==> src/rtl/sap_pkg.sv <==
// Shared types and default sizes for the programmable SAP RAM block.
package sap_pkg;

   localparam int DEF_DATA_W = 8;
   localparam int DEF_ADDR_W = 4;

   // Program-mode loader: one pass through WRITE/INC per button press,
   // then HOLD until the button is released.
   typedef enum logic [1:0] {
      ST_IDLE,
      ST_WRITE,
      ST_INC,
      ST_HOLD
   } ld_state_t;

endpackage

==> src/rtl/ram_prog_button_sync.sv <==
// Brings the front-panel program button into the clock domain and flags
// its rising edge. A pulse that misses every clock edge is simply lost.
module ram_prog_button_sync (
   input  logic clk,
   input  logic clear,
   input  logic btn,
   output logic s2,
   output logic rise
);

   logic s1;
   logic s3;

   // Two-flop synchroniser plus a delayed copy for edge detection.
   always_ff @(posedge clk) begin
      if (clear) begin
         s1 <= 1'b0;
         s2 <= 1'b0;
         s3 <= 1'b0;
      end else begin
         s1 <= btn;
         s2 <= s1;
         s3 <= s2;
      end
   end

   assign rise = s2 & ~s3;

endmodule

==> src/rtl/ram_prog.sv <==
// SAP RAM + MAR with run-mode bus access and a dipswitch program loader.
// The loader writes one byte per button press and optionally steps MAR.
module ram_prog
   import sap_pkg::*;
#(
   parameter int DATA_W   = DEF_DATA_W,
   parameter int ADDR_W   = DEF_ADDR_W,
   parameter bit AUTO_INC = 1'b1
) (
   input  logic              clk,
   input  logic              clear,
   input  logic              prog_mode,
   input  logic [ADDR_W-1:0] dip_addr,
   input  logic [DATA_W-1:0] dip_data,
   input  logic              addr_select,
   input  logic              load_mar_n,
   input  logic [DATA_W-1:0] bus_in,
   input  logic              write_enable_n,
   input  logic              prog_btn,
   input  logic              bus_enable_n,
   output logic [DATA_W-1:0] bus_out,
   output logic              bus_drive,
   output logic [ADDR_W-1:0] mar_q,
   output logic              prog_busy,
   output logic              prog_done
);

   localparam int DEPTH = 2 ** ADDR_W;

   logic [DATA_W-1:0] mem [DEPTH];
   ld_state_t         state_q, state_d;
   logic              s2, rise;
   logic              prog_wr, prog_inc;
   logic [ADDR_W-1:0] mar_src;

   ram_prog_button_sync u_btn (
      .clk   (clk),
      .clear (clear),
      .btn   (prog_btn),
      .s2    (s2),
      .rise  (rise)
   );

   assign mar_src   = addr_select ? bus_in[ADDR_W-1:0] : dip_addr;
   assign bus_drive = ~bus_enable_n;
   assign bus_out   = bus_drive ? mem[mar_q] : '0;

   // Loader state register.
   always_ff @(posedge clk) begin
      if (clear) state_q <= ST_IDLE;
      else       state_q <= state_d;
   end

   // Loader next state and strobes; leaving program mode aborts at once.
   always_comb begin
      state_d   = state_q;
      prog_busy = (state_q != ST_IDLE);
      prog_done = (state_q == ST_INC);
      prog_wr   = (state_q == ST_WRITE) && prog_mode;
      prog_inc  = (state_q == ST_INC) && prog_mode && AUTO_INC;
      case (state_q)
         ST_IDLE:  if (prog_mode && rise) state_d = ST_WRITE;
         ST_WRITE: state_d = prog_mode ? ST_INC : ST_IDLE;
         ST_INC:   state_d = prog_mode ? ST_HOLD : ST_IDLE;
         ST_HOLD:  if (!prog_mode || !s2) state_d = ST_IDLE;
         default:  state_d = ST_IDLE;
      endcase
   end

   // MAR: the loader owns it while busy, otherwise the controller loads it.
   always_ff @(posedge clk) begin
      if (clear)
         mar_q <= '0;
      else if (prog_inc)
         mar_q <= mar_q + ADDR_W'(1);
      else if (!load_mar_n && !prog_busy)
         mar_q <= mar_src;
   end

   // Memory writes use the pre-edge MAR; contents survive clear.
   always_ff @(posedge clk) begin
      if (!clear) begin
         if (prog_wr)
            mem[mar_q] <= dip_data;
         else if (!prog_mode && !write_enable_n)
            mem[mar_q] <= bus_in;
      end
   end

endmodule

==> config.mk <==
export PLATFORM = asap7
export DESIGN_NAME = ram_prog
export DESIGN_NICKNAME = d
export VERILOG_FILES = /design/src/rtl/sap_pkg.sv /design/src/rtl/ram_prog_button_sync.sv /design/src/rtl/ram_prog.sv
export SDC_FILE = /design/constraint.sdc
export NUM_CORES = 1
export LEC_CHECK = 0
export BUFFER_PORTS_ARGS = -buffer_cell BUFx2_ASAP7_75t_R
export CAP_MARGIN = 20
export CORE_MARGIN = 1
export CORE_UTILIZATION = 55
export CORNER = BC
export CTS_CLUSTER_SIZE = 30
export DETAILED_ROUTE_END_ITERATION = 6
export PLACE_DENSITY = 0.84
export SLEW_MARGIN = 20
export SYNTH_ARGS = -nofsm -noshare
export SYNTH_HDL_FRONTEND = slang
export SYNTH_SLANG_ARGS = --single-unit
==> constraint.sdc <==
# times in ps, capacitances in fF
create_clock -name clk -period 497 [get_ports clk]
set_input_delay 0 -clock clk [delete_from_list [all_inputs] [get_ports clk]]
set_output_delay 0 -clock clk [all_outputs]
set_load 10 [all_outputs]
==> metrics list, run 1 <==
- The finished layout holds 875 standard cells, fillers aside.
- Synth Net Count: 765
- Static timing analysis puts the maximum clock frequency at 2930 MHz.
- Predominant post-synthesis flop cell: DFFHQNx1_ASAP7_75t_R
* Status: finished clean
* Remaining Overflow, GRT: 0
- In this run the critical register-to-register path is captured at mem[4][0]$_DFFE_PP_.
- Setup violations remaining at the end of the flow were counted as 0.
* Class of the most critical setup path: flop to output pin
- Max-capacitance violation count: 0
* Cell Rows: 49
- Final Cycle Share: 0.686
- The repair_antennas step left the layout with diodes totalling 0.
- Fill cells in the final layout number 800.
- After routing, the total negative slack on setup checks comes to 0 ps.
* Register-to-register setup slack: 262 ps
* Max rail drop VDD: 0.00363 V
- Clock tree buffer depth: 2
- Measured along the x axis, the die boundary spans 15.4 um.
- Effective utilization at floorplan: 0.561
- DRC violation total after the first TritonRoute iteration: 170
- 43 I/O pins were placed.
- Post-Route Utilization: 0.594
* Number of max-slew violations in the final report: 0
* Worst Path Arrival: 341 ps
- Worst Hold Path Cells: 3
* Number of H-tree branching levels: 4
- The tree is rooted in a BUFx4_ASAP7_75t_R.
- Pin count of the biggest net entering global routing: 38
- RePlAce Congestion: 0.569
- Along the worst path, the maximum fanout reaches 37.
- CP required: 497 ps
- The most critical setup path has its endpoint at bus_out[7].
* Startpoint of the tightest hold check path: bus_in[1]
- Crit. End Element: output pin
- After floorplanning, the core was sized to cover 177 um2.
- Dividing total power by cell area gives a power density of 13000 mW/mm2.
- #FFs+latches synth: 141
- Summing internal, switching and leakage power gives 0.00137 W.
* TritonCTS clock tree: done
- Path class of the lowest-slack min-delay path: input port to flop
* Cts bufs inserted: 17
- Number of buffer cells added on primary ports: 42
- Cells after DPL: 815
- Clock tree sinks: 141
- Sorting the synthesized cells by area gives the leading types as DFFHQNx1_ASAP7_75t_R 41%, OA21x2_ASAP7_75t_R 13%, NAND2x1_ASAP7_75t_R 12%, AO21x1_ASAP7_75t_R 7.2%, AND2x2_ASAP7_75t_R 7.0%.
* Final net count: 792
* Y dimension of the die: 15.4 um
- After detailed routing, the average wire length per cell comes to 2.22 um.
* Type of element launching the critical path: flop
* Hold WS: 3.00 ps
* Fraction of the yosys area taken by sequential cells: 0.414
- Worst clock skew: 3.75 ps
- Post-CTS repair timing setup buffer count: 0
- Total track usage: 0.101
- Gate count of the mapped netlist: 737
- The routed layout has 6668 vias.
- In this run the tightest slew margin relative to its limit is 0.540.
- Number of nets with antenna violations after routing: 0
- In the synthesized netlist the async set-or-reset flop fraction comes to 0.
- Worst skew pair latency: 63 ps
* Avg Cell Area, Syn: 0.135 um2
- The synthesized netlist occupies a cell area of 99.4 um2.
- Multi-input gate area in the final layout: 50.0 um2
* Vias in the first global route: 6180
- The number of hold-slack violations in the final timing report is 0.
- Final Routed Wirelength: 1940 um
- Time the final worst path needs with I/O delays and setup: 341 ps
- The die covers 239 um2.
* Largest area contributor in the netlist: DFFHQNx1_ASAP7_75t_R
* Sequential cell area in the final layout: 41.1 um2
- After clock tree synthesis, the clock-pin slew on the worst setup and hold paths is 12 ps.
- Post-DP HPWL: 1270 um
- At the pin with the least slew margin, the transition time is 147 ps.
* Initial DRT Pass Iterations: 4
- Counting distinct cell types in the post-synthesis netlist gives 30.
- FF-to-FF path depth: 5
- In the final layout, the share of cells above drive strength 1 is 0.434.
- Setup repair after global routing missed its margin: false
- For this run, the number of Yosys warnings is 1.
- Global-route wire length before repair: 3100 um
- Dividing the detail-routed via count by the number of cells gives 7.62.
* Total DRC errors in the routed layout: 0
* Layout-stage area growth over the synthesis result: 5.92%
- The share of synthesized area in the top cell type comes to 0.414.
- Critical register-to-register path startpoint: state_q[1]$_SDFFE_PP0P_
- Summed over all cells, the static leakage comes to 67.5 nW.
[how the worst min path moves through the flow]
stage | end
finish | mem[10][1]$_DFFE_PP_
global route | state_q[0]$_SDFFE_PP0P_
CTS | u_btn.s2$_SDFF_PP0_
detailed placement | u_btn.s1$_SDFF_PP0_
global placement | u_btn.s1$_SDFF_PP0_
floorplan | state_q[1]$_SDFFE_PP0P_
[cell usage in the layout, fill, tap and decap left out, types with 2 or more instances in the layout]
| cell type | instances |
|---|---|
| AO22x1_ASAP7_75t_R | 9 |
| OR4x2_ASAP7_75t_R | 6 |
| BUFx3_ASAP7_75t_R | 3 |
| BUFx2_ASAP7_75t_R | 72 |
| AND3x1_ASAP7_75t_R | 2 |
| AND4x1_ASAP7_75t_R | 3 |
| NOR2x1_ASAP7_75t_R | 7 |
| OA21x2_ASAP7_75t_R | 129 |
| OR2x2_ASAP7_75t_R | 7 |
| OA211x2_ASAP7_75t_R | 5 |
| AND2x2_ASAP7_75t_R | 79 |
| INVx5_ASAP7_75t_R | 3 |
| AO21x1_ASAP7_75t_R | 82 |
| INVx3_ASAP7_75t_R | 6 |
| OR3x1_ASAP7_75t_R | 10 |
| BUFx10_ASAP7_75t_R | 16 |
| AO221x1_ASAP7_75t_R | 12 |
| INVx1_ASAP7_75t_R | 12 |
| DFFHQNx1_ASAP7_75t_R | 141 |
| AO222x2_ASAP7_75t_R | 4 |
| OAI22x1_ASAP7_75t_R | 8 |
| NAND2x1_ASAP7_75t_R | 139 |
| OR4x1_ASAP7_75t_R | 10 |
[through the flow]
step	worst slack, ps	area (um2)
global placement	232	97.9
detailed placement	230	97.9
global route	147	105
finish	156	105
floorplan	267	99.4
CTS	163	105
[where the power goes]
group	switching (W)	internal, W
Clock	0.000186	0.000250
Combinational	0.000135	0.000194
Sequential	0.0000566	0.000550
[layout make-up]
cell class              instances  share of cell area
inverters                      13             0.00554
repair buffers                 73              0.0509
well taps                      98              0.0271
multi-input cells             518               0.475
clock buffers                  21              0.0397
flip-flops and latches        141               0.390
clock inverters                11              0.0112
[flip-flops by register name (all words and copies together), names as in the netlist, named ones only]
signal	cells
u_btn.s2	1
state_q	2
mem	128
u_btn.s3	1
mar_q	4
u_btn.s1	1
[Yosys cell counts (all sizes together), types with 2 or more instances]
cell type  number
AND2           79
AND3            2
AND4            3
AO21           82
AO22            9
AO221          12
AO222           4
BUF            65
DFFHQN        141
INV            13
NAND2         139
NOR2            7
OA21          129
OA211           5
OAI22           8
OR2             7
OR3            10
OR4            16
[worst max-delay path, cell delays in order (launching register included)]
cell and delay [ps]:
DFFHQNx1_ASAP7_75t_R 88, BUFx3_ASAP7_75t_R 52, AND2x2_ASAP7_75t_R 26, AO21x1_ASAP7_75t_R 16, AO22x1_ASAP7_75t_R 18, AO221x1_ASAP7_75t_R 24, OAI22x1_ASAP7_75t_R 11, BUFx2_ASAP7_75t_R 29
[per-layer routing]
metal  GRT usage  up-vias  part of all wire  wire length, um
M2         0.218     3644              0.36              704
M7             0        -                 0                0
M1             -     2566                 -                -
M5        0.0291        2             0.034               66
M3         0.215      384              0.52             1000
M6             0        0                 0                0
M4        0.0300       72             0.087              169
[cells by family after synthesis]
family | after synthesis | synth area share
AO/OA/AOI/OAI | 254 | 0.266
buffers and inverters | 78 | 0.0833
flip-flops | 141 | 0.414
AND/OR/NAND/NOR | 264 | 0.237
[timing repair]
action	4_1_cts	5_1_grt
resized for setup	0	0
hold buffers	27	1
hold endpoints to repair	13	1
(Power assumes the default switching activity.)
==> run 2, diff against run 1 <==
- PLACE_DENSITY: 0.84 -> 0.87
- clock period: 497 -> 295 ps (I/O delays scaled with it)
==> run 2 against run 1 <==
Compared with the run above:
- the flow now finishes with violations (negative setup slack)
- sequential share of layout area is 0.27 points lower
- clock power up 88%
- global-route usage decreased by 0.29 points
- clock-buffer cell count is 9 higher
- setup slack got worse by 160 ps
- first-iteration DRC count grew 13%
- routed wire length is 0.41% lower
- worst hold slack worse by 0.60 ps
- via count rose by 0.21%
- flip-flop and latch count unchanged
- register-to-register slack lost 200 ps
- largest power group unchanged
==> metrics list, run 2 (same netlist as run 1, synthesis figures left out) <==
- The number of setup buffers added after CTS is 0.
* Actual slew at the worst max-slew pin: 116 ps
- Max rail drop VDD: 0.00580 V
- Across the run, the number of max-cap violations was 0.
- Largest register by flop count: mem
* Hold Crit Endpoint: mem[8][7]$_DFFE_PP_
- The slowest stage of the critical path belongs to the cell DFFHQNx1_ASAP7_75t_R.
- After layout, the worst setup slack is -4.05 ps.
- In the finished design, the share of the clock period the worst path needs comes to 1.01.
- In the routed layout, each cell is associated on average with a via count of 7.63.
- Multi-input gate area in the final layout: 50.0 um2
- Critical-path cell list: BUFx6f -> AND2x2 -> AO21x1 -> AO22x1 -> AO221x1 -> OAI22x1 -> BUFx2
* DRC violation total after the first TritonRoute iteration: 192
- In this run the critical register-to-register path is launched from state_q[1]$_SDFFE_PP0P_.
- Area inside the core boundary: 177 um2
* Effective utilization at floorplan: 0.561
- The longest clock path from root to sink contains 2 buffers.
- Crit. End Element: output pin
* Power density over the cells: 22600 mW/mm2
* Clock network fraction of design power: 0.341
* CP required: 295 ps
* RePlAce Congestion: 0.582
* Cell at the root of the clock tree: BUFx4_ASAP7_75t_R
- Cell Rows: 49
* CP Max Fanout: 64
- Clock tree sinks: 141
* Number of nets with antenna violations after routing: 0
- The endpoint identified for the worst register-to-register timing path is mem[2][1]$_DFFE_PP_.
- The first global-routing pass estimated 3060 um of wire.
* Switching power summed over all nets: 0.000604 W
- For the worst-skew pair, the clock arrives at the later sink with an insertion delay of 62 ps.
- Startpoint of the tightest hold check path: bus_in[7]
* Setup TNS: -12.1 ps
* Final Routed Wirelength: 1940 um
* Y dimension of the die: 15.4 um
- The final reports fail on negative setup slack.
* Max reg flops: 128
- The routed design could run at a clock period as short as 299 ps.
- Detailed placement ended at an HPWL of 1260 um.
* Total track usage: 0.0986
- In the routed design, unresolved DRC markers number 0.
- Initial DRT Pass Iterations: 6
* Count of boundary I/O pins: 43
- Clock slew at the register clock pins of the worst setup and hold paths: 12 ps
- Final net count: 794
* Setup repair after global routing missed its margin: false
- Status: complete, but fails checks
* Pin count of the biggest net entering global routing: 65
- The library cell used most frequently in the layout, excluding fill and tap cells, is DFFHQNx1_ASAP7_75t_R.
- Number of H-tree branching levels: 4
* Worst Path Arrival: 299 ps
* Diode insertion count for antenna repair: 0
- TritonCTS built the clock tree.
* Cts bufs inserted: 17
- In the final layout, flip-flops and latches occupy 41.1 um2.
- In the layout the commonest cells are 141 x DFFHQNx1_ASAP7_75t_R, 139 x NAND2x1_ASAP7_75t_R, 129 x OA21x2_ASAP7_75t_R.
- The worst setup path is launched from a flop.
* Layout filler cell count: 810
- Fraction of layout instances using a drive strength above 1: 0.436
* FF-to-FF path depth: 5
- The die is 15.4 um wide.
- Slowest stage delay, CP: 44 ps
* Vias in the first global route: 6159
* Path class of the lowest-slack min-delay path: input port to flop
- Register share of total power: 0.425
- Number of buffer cells added on primary ports: 42
- After global routing the overflow that remains totals 0.
- The number of hold-slack violations in the final timing report was 0.
* Layout-stage area growth over the synthesis result: 6.67%
- Die area: 239 um2
* Switching share of power: 0.252
* Total vias in the final route: 6682
* Largest registers in the final layout: mem (128), mar_q (4), state_q (2)
* Worst Hold Path Cells: 3
- Number of failing setup endpoints in the final timing report: 4
* Internal power consumption: 0.00179 W
* Portion of total power attributed to combinational logic: 0.234
- Register-to-register setup slack: 60 ps
- Wire length per cell: 2.21 um
* Number of max-slew violations in the final report: 0
- Power after layout: 0.00239 W
- Worst rel slew slack: 0.637
* Leakage component of the power: 68.6 nW
- Worst clock skew: 3.36 ps
* Class of the most critical setup path: flop to output pin
* Maximum frequency from static timing analysis: 3340 MHz
## run 2: changes by cell type in the layout (fill, tap and decap cells not counted), sizes merged
cell     delta
INV         -9
CKINVDC     -1
BUF        +11
## run 2: critical path, delay by kind of cell, from the launching register on
kind / cells / cell delay (ps)
buffers and inverters: 2 / 53
DFF: 1 / 44
and+or+nand+nor: 1 / 32
AOI/OAI and AO/OA: 4 / 76
## run 2: cell type report
class / count / area share
Inverter: 13 / 0.00564
Timing Repair Buffer: 75 / 0.0533
Multi-Input combinational cell: 518 / 0.472
Clock buffer: 30 / 0.0540
Clock inverter: 1 / 0.000687
Sequential cell: 141 / 0.388
Tap cell: 98 / 0.0269
## run 2: what timing repair did
| item | 4_1_cts | 5_1_grt |
|---|---|---|
| hold buffers | 28 | 0 |
| resized for setup | 0 | 5 |
| hold endpoints to repair | 13 | 0 |
| endpoints found under the setup margin | 0 | 8 |
## run 2: through the flow
step | instance area, um2 | setup slack [ps] | cells | utilization | hold slack [ps]
2_1_floorplan | 99.4 | 65.4 | 737 | - | -0.454
3_3_place_gp | 98.1 | 67.4 | 817 | 0.554 | 13.9
3_5_place_dp | 98.1 | 64.1 | 817 | 0.554 | 14.7
4_1_cts | 106 | 2.59 | 876 | 0.598 | 1.57
5_1_grt | 106 | 12.9 | 876 | 0.599 | 1.18
6_report | 106 | -4.05 | 876 | 0.599 | 2.40
## run 2: worst max-delay path by stage
stage	endpoint	depth (start not counted)
global placement	bus_out[2]	7
floorplan	mem[5][5]$_DFFE_PP_	7
detailed placement	mem[0][7]$_DFFE_PP_	5
CTS	bus_out[0]	7
global route	bus_out[4]	7
finish	bus_out[4]	7
## run 2: power groups by stage
stage	clock network (W)	registers, W	logic [W]
2_1_floorplan	0	0.00103	0.000507
3_3_place_gp	0	0.00103	0.000541
3_5_place_dp	0	0.00104	0.000548
4_1_cts	0.000815	0.00102	0.000560
5_1_grt	0.000838	0.00102	0.000581
6_report	0.000816	0.00102	0.000561
## run 2: per-layer routing
layer  share of wire  vias to the layer above  wire length [um]  track usage
M4              0.11                       58               218       0.0297
M7                 0                        -                 0            0
M1                 -                     2569                 -            -
M5             0.031                        0                60       0.0281
M2              0.36                     3593               692        0.223
M3              0.50                      462               964        0.198
M6                 0                        0                 0            0
==> run 3, diff against run 2 <==
- SYNTH_HIERARCHICAL: unset -> 1
- SYNTH_MINIMUM_KEEP_SIZE: unset -> 0
==> run 3 against run 2 <==
Compared with the run above:
- the run still ends with negative setup slack unresolved
- critical path depth up 1
- clock power up 18%
- first-iteration DRC count up 11%
- setup slack worse by 7.9 ps
- sequential share of layout area down 0.52 points
- critical endpoint is now bus_out[2]
- largest cell class unchanged
==> metrics list, run 3 <==
- RePlAce Congestion: 0.565
- Class of the most critical setup path: flop to output pin
- Initial DRT Pass Iterations: 4
- Final net count: 799
- Across every metal layer, demand over resource in global routing totals 0.0987.
* Number of nets with antenna violations after routing: 0
* Number of H-tree branching levels: 4
- Predominant post-synthesis flop cell: DFFHQNx1_ASAP7_75t_R
* Diode insertion count for antenna repair: 0
* Worst Hold Path Cells: 3
* Most numerous cell in the Yosys netlist: DFFHQNx1_ASAP7_75t_R
* M3 GRT Util: 0.211
- Sequential cell area in the final layout: 41.1 um2
* Yosys warning count: 33
- For this run, global-route usage on M4 was measured as 0.0235.
* Top post-synthesis cells by count: 141 x DFFHQNx1_ASAP7_75t_R, 140 x NAND2x1_ASAP7_75t_R, 129 x OA21x2_ASAP7_75t_R
- Effective utilization at floorplan: 0.561
- Path class of the lowest-slack min-delay path: input port to flop
- Cell types with the largest area share after synthesis: DFFHQNx1_ASAP7_75t_R 41%, OA21x2_ASAP7_75t_R 13%, NAND2x1_ASAP7_75t_R 12%, AO21x1_ASAP7_75t_R 7.4%, AND2x2_ASAP7_75t_R 6.8%
- During I/O placement, the number of pins put on the boundary was 43.
- Clock tree buffer depth: 2
* Final Routed Wirelength: 1940 um
- Failing checks: negative setup slack
* Most common cell after layout, fill and taps aside: DFFHQNx1_ASAP7_75t_R
* Largest registers in the final layout: mem (128), mar_q (4), state_q (2)
- Max reg flops: 128
- Clock slew at the register clock pins of the worst setup and hold paths: 13 ps
- Setup slack on the critical path of the routed design comes to -12.0 ps.
- After technology mapping, the gate count stands at 739.
- Y dimension of the die: 15.4 um
* Area share of the leading cell type in the synthesized netlist: 0.414
- Synth Net Count: 767
- Post-layout instance area: 107 um2
- For the pin with the worst max-slew slack, the measured transition is 117 ps.
* Worst Path Arrival: 307 ps
- The clock arrives with 3.65 ps of skew.
* Max rail drop VDD: 0.00604 V
* Power after layout: 0.00249 W
- The worst setup path is captured at an output pin.
- For this run, design rule violations remaining after detail routing come to 0.
* Wire length per cell: 2.20 um
* Final Cycle Share: 1.04
- Fraction of the yosys area taken by sequential cells: 0.414
- After synthesis, the mean cell area works out to 0.135 um2.
- Number of failing setup endpoints in the final timing report: 2
- Post-Synthesis Cell Area: 99.4 um2
- #FFs+latches synth: 141
* Time the final worst path needs with I/O delays and setup: 307 ps
- Cell area after placement: 98.0 um2
- Clock tree synthesis inserted a total of 17 buffers.
- Summed over all nets, the half-perimeter wirelength after detailed placement is 1240 um.
* Leakage component of the power: 70.2 nW
* Pin count of the biggest net entering global routing: 65
* DRC violation total after the first TritonRoute iteration: 214
* Multi-input gate area in the final layout: 49.9 um2
- Of all cell types, the one taking the most synthesized area is DFFHQNx1_ASAP7_75t_R.
- In this run the horizontal extent of the chip is 15.4 um.
- TritonCTS clock tree: done
- Commonest non-fill, non-tap cells in the layout: 141 x DFFHQNx1_ASAP7_75t_R, 140 x NAND2x1_ASAP7_75t_R, 129 x OA21x2_ASAP7_75t_R
- Detailed routing inserted a total of 6685 vias.
* Cell at the root of the clock tree: BUFx4_ASAP7_75t_R
- Cell Rows: 49
* Pre-CTS setup slack: 69.9 ps
* Max-capacitance violation count: 0
- For the worst flop-to-flop path, the logic depth is 5.
- The filler cells instantiated in the layout total 787.
- Via-per-instance ratio: 7.58
* Number of buffer cells added on primary ports: 42
* Die area: 239 um2
- Post-Route Utilization: 0.607
* Worst skew pair latency: 62 ps
- Area inside the core boundary: 177 um2
- Based on the critical path, the design can be clocked at up to 3260 MHz.
- In this run the worst path has a maximum fanout of 64.
- Register-to-register setup slack: 65 ps
- M2 Resource Use GR: 0.210
* Hold WS: 1.58 ps
* Type of element launching the critical path: flop
- The clock net in this run drives a total of 141 sinks.
* Final hold viol count: 0
- Buffers added to address setup during post-CTS repair amount to 0.
* Layout-stage area growth over the synthesis result: 8.12%
- Status: complete, but fails checks
* Proportion of register bits with asynchronous set or reset after synthesis: 0
- Summed over all layers, the global routing overflow is 0.
* CP required: 295 ps
- Power density over the cells: 23200 mW/mm2
- In the final layout, the share of cells above drive strength 1 is 0.439.
* Global routing's busiest layer: M3
* Vias in the first global route: 6232
- The count of pins over their slew limit is 0.
* Cell variety after synth: 30
- The first global-routing pass estimated 3040 um of wire.
* Worst rel slew slack: 0.635
* Largest register by flop count: mem
==> run 3: layout make-up <==
type | count | share of cell area
clock buffers | 27 | 0.0608
flip-flops and latches | 141 | 0.382
well taps | 98 | 0.0266
repair buffers | 78 | 0.0544
multi-input cells | 518 | 0.465
clock inverters | 5 | 0.00461
inverters | 15 | 0.00665
==> run 3: layer usage <==
layer,vias to the layer above,wire [um]
M1,2577,-
M2,3634,703
M3,412,998
M4,62,171
M5,0,68
M6,0,0
M7,-,0
==> run 3: worst max-delay path: stages, from the launching register on <==
cell and delay, ps:
DFFHQNx1_ASAP7_75t_R 39, BUFx3_ASAP7_75t_R 24, INVx1_ASAP7_75t_R 10, BUFx8_ASAP7_75t_R 27, AO21x1_ASAP7_75t_R 28, AO22x1_ASAP7_75t_R 19
AO221x1_ASAP7_75t_R 25, OAI22x1_ASAP7_75t_R 12, BUFx2_ASAP7_75t_R 30
==> run 3: cell families after synthesis <==
| kind of cell | after synthesis | synth area share |
|---|---|---|
| buf+inv | 80 | 0.0842 |
| flops | 141 | 0.414 |
| compound gates | 255 | 0.266 |
| simple gates | 263 | 0.236 |
==> run 3: report_power, final <==
group	total (W)	leakage, nW	switching, W	internal (W)
registers	0.000997	19.6	0.0000864	0.000911
logic	0.000538	43.8	0.000224	0.000314
clock network	0.000960	6.78	0.000315	0.000645
==> run 3: final timing paths <==
check,start,end
setup reg to reg,mar_q[3]$_SDFFE_PP0P_,mem[10][7]$_DFFE_PP_
setup / recovery,flop,bus_out[2]
hold / removal,bus_in[2],mem[13][2]$_DFFE_PP_
hold reg to reg,u_btn/s2$_SDFF_PP0_,u_btn/s3$_SDFF_PP0_
==> run 3: metrics by stage <==
stage                     std cells  setup TNS [ps]
after detailed placement        817               0
after CTS                       882               0
after global routing            882           -40.1
after floorplan                 739               0
after global placement          817               0
final                           882           -23.1
==> run 3: timing repair <==
item,4_1_cts,5_1_grt
hold buffers,33,0
endpoints found under the setup margin,0,3
endpoints found under the hold margin,13,0
gates resized for setup,0,3
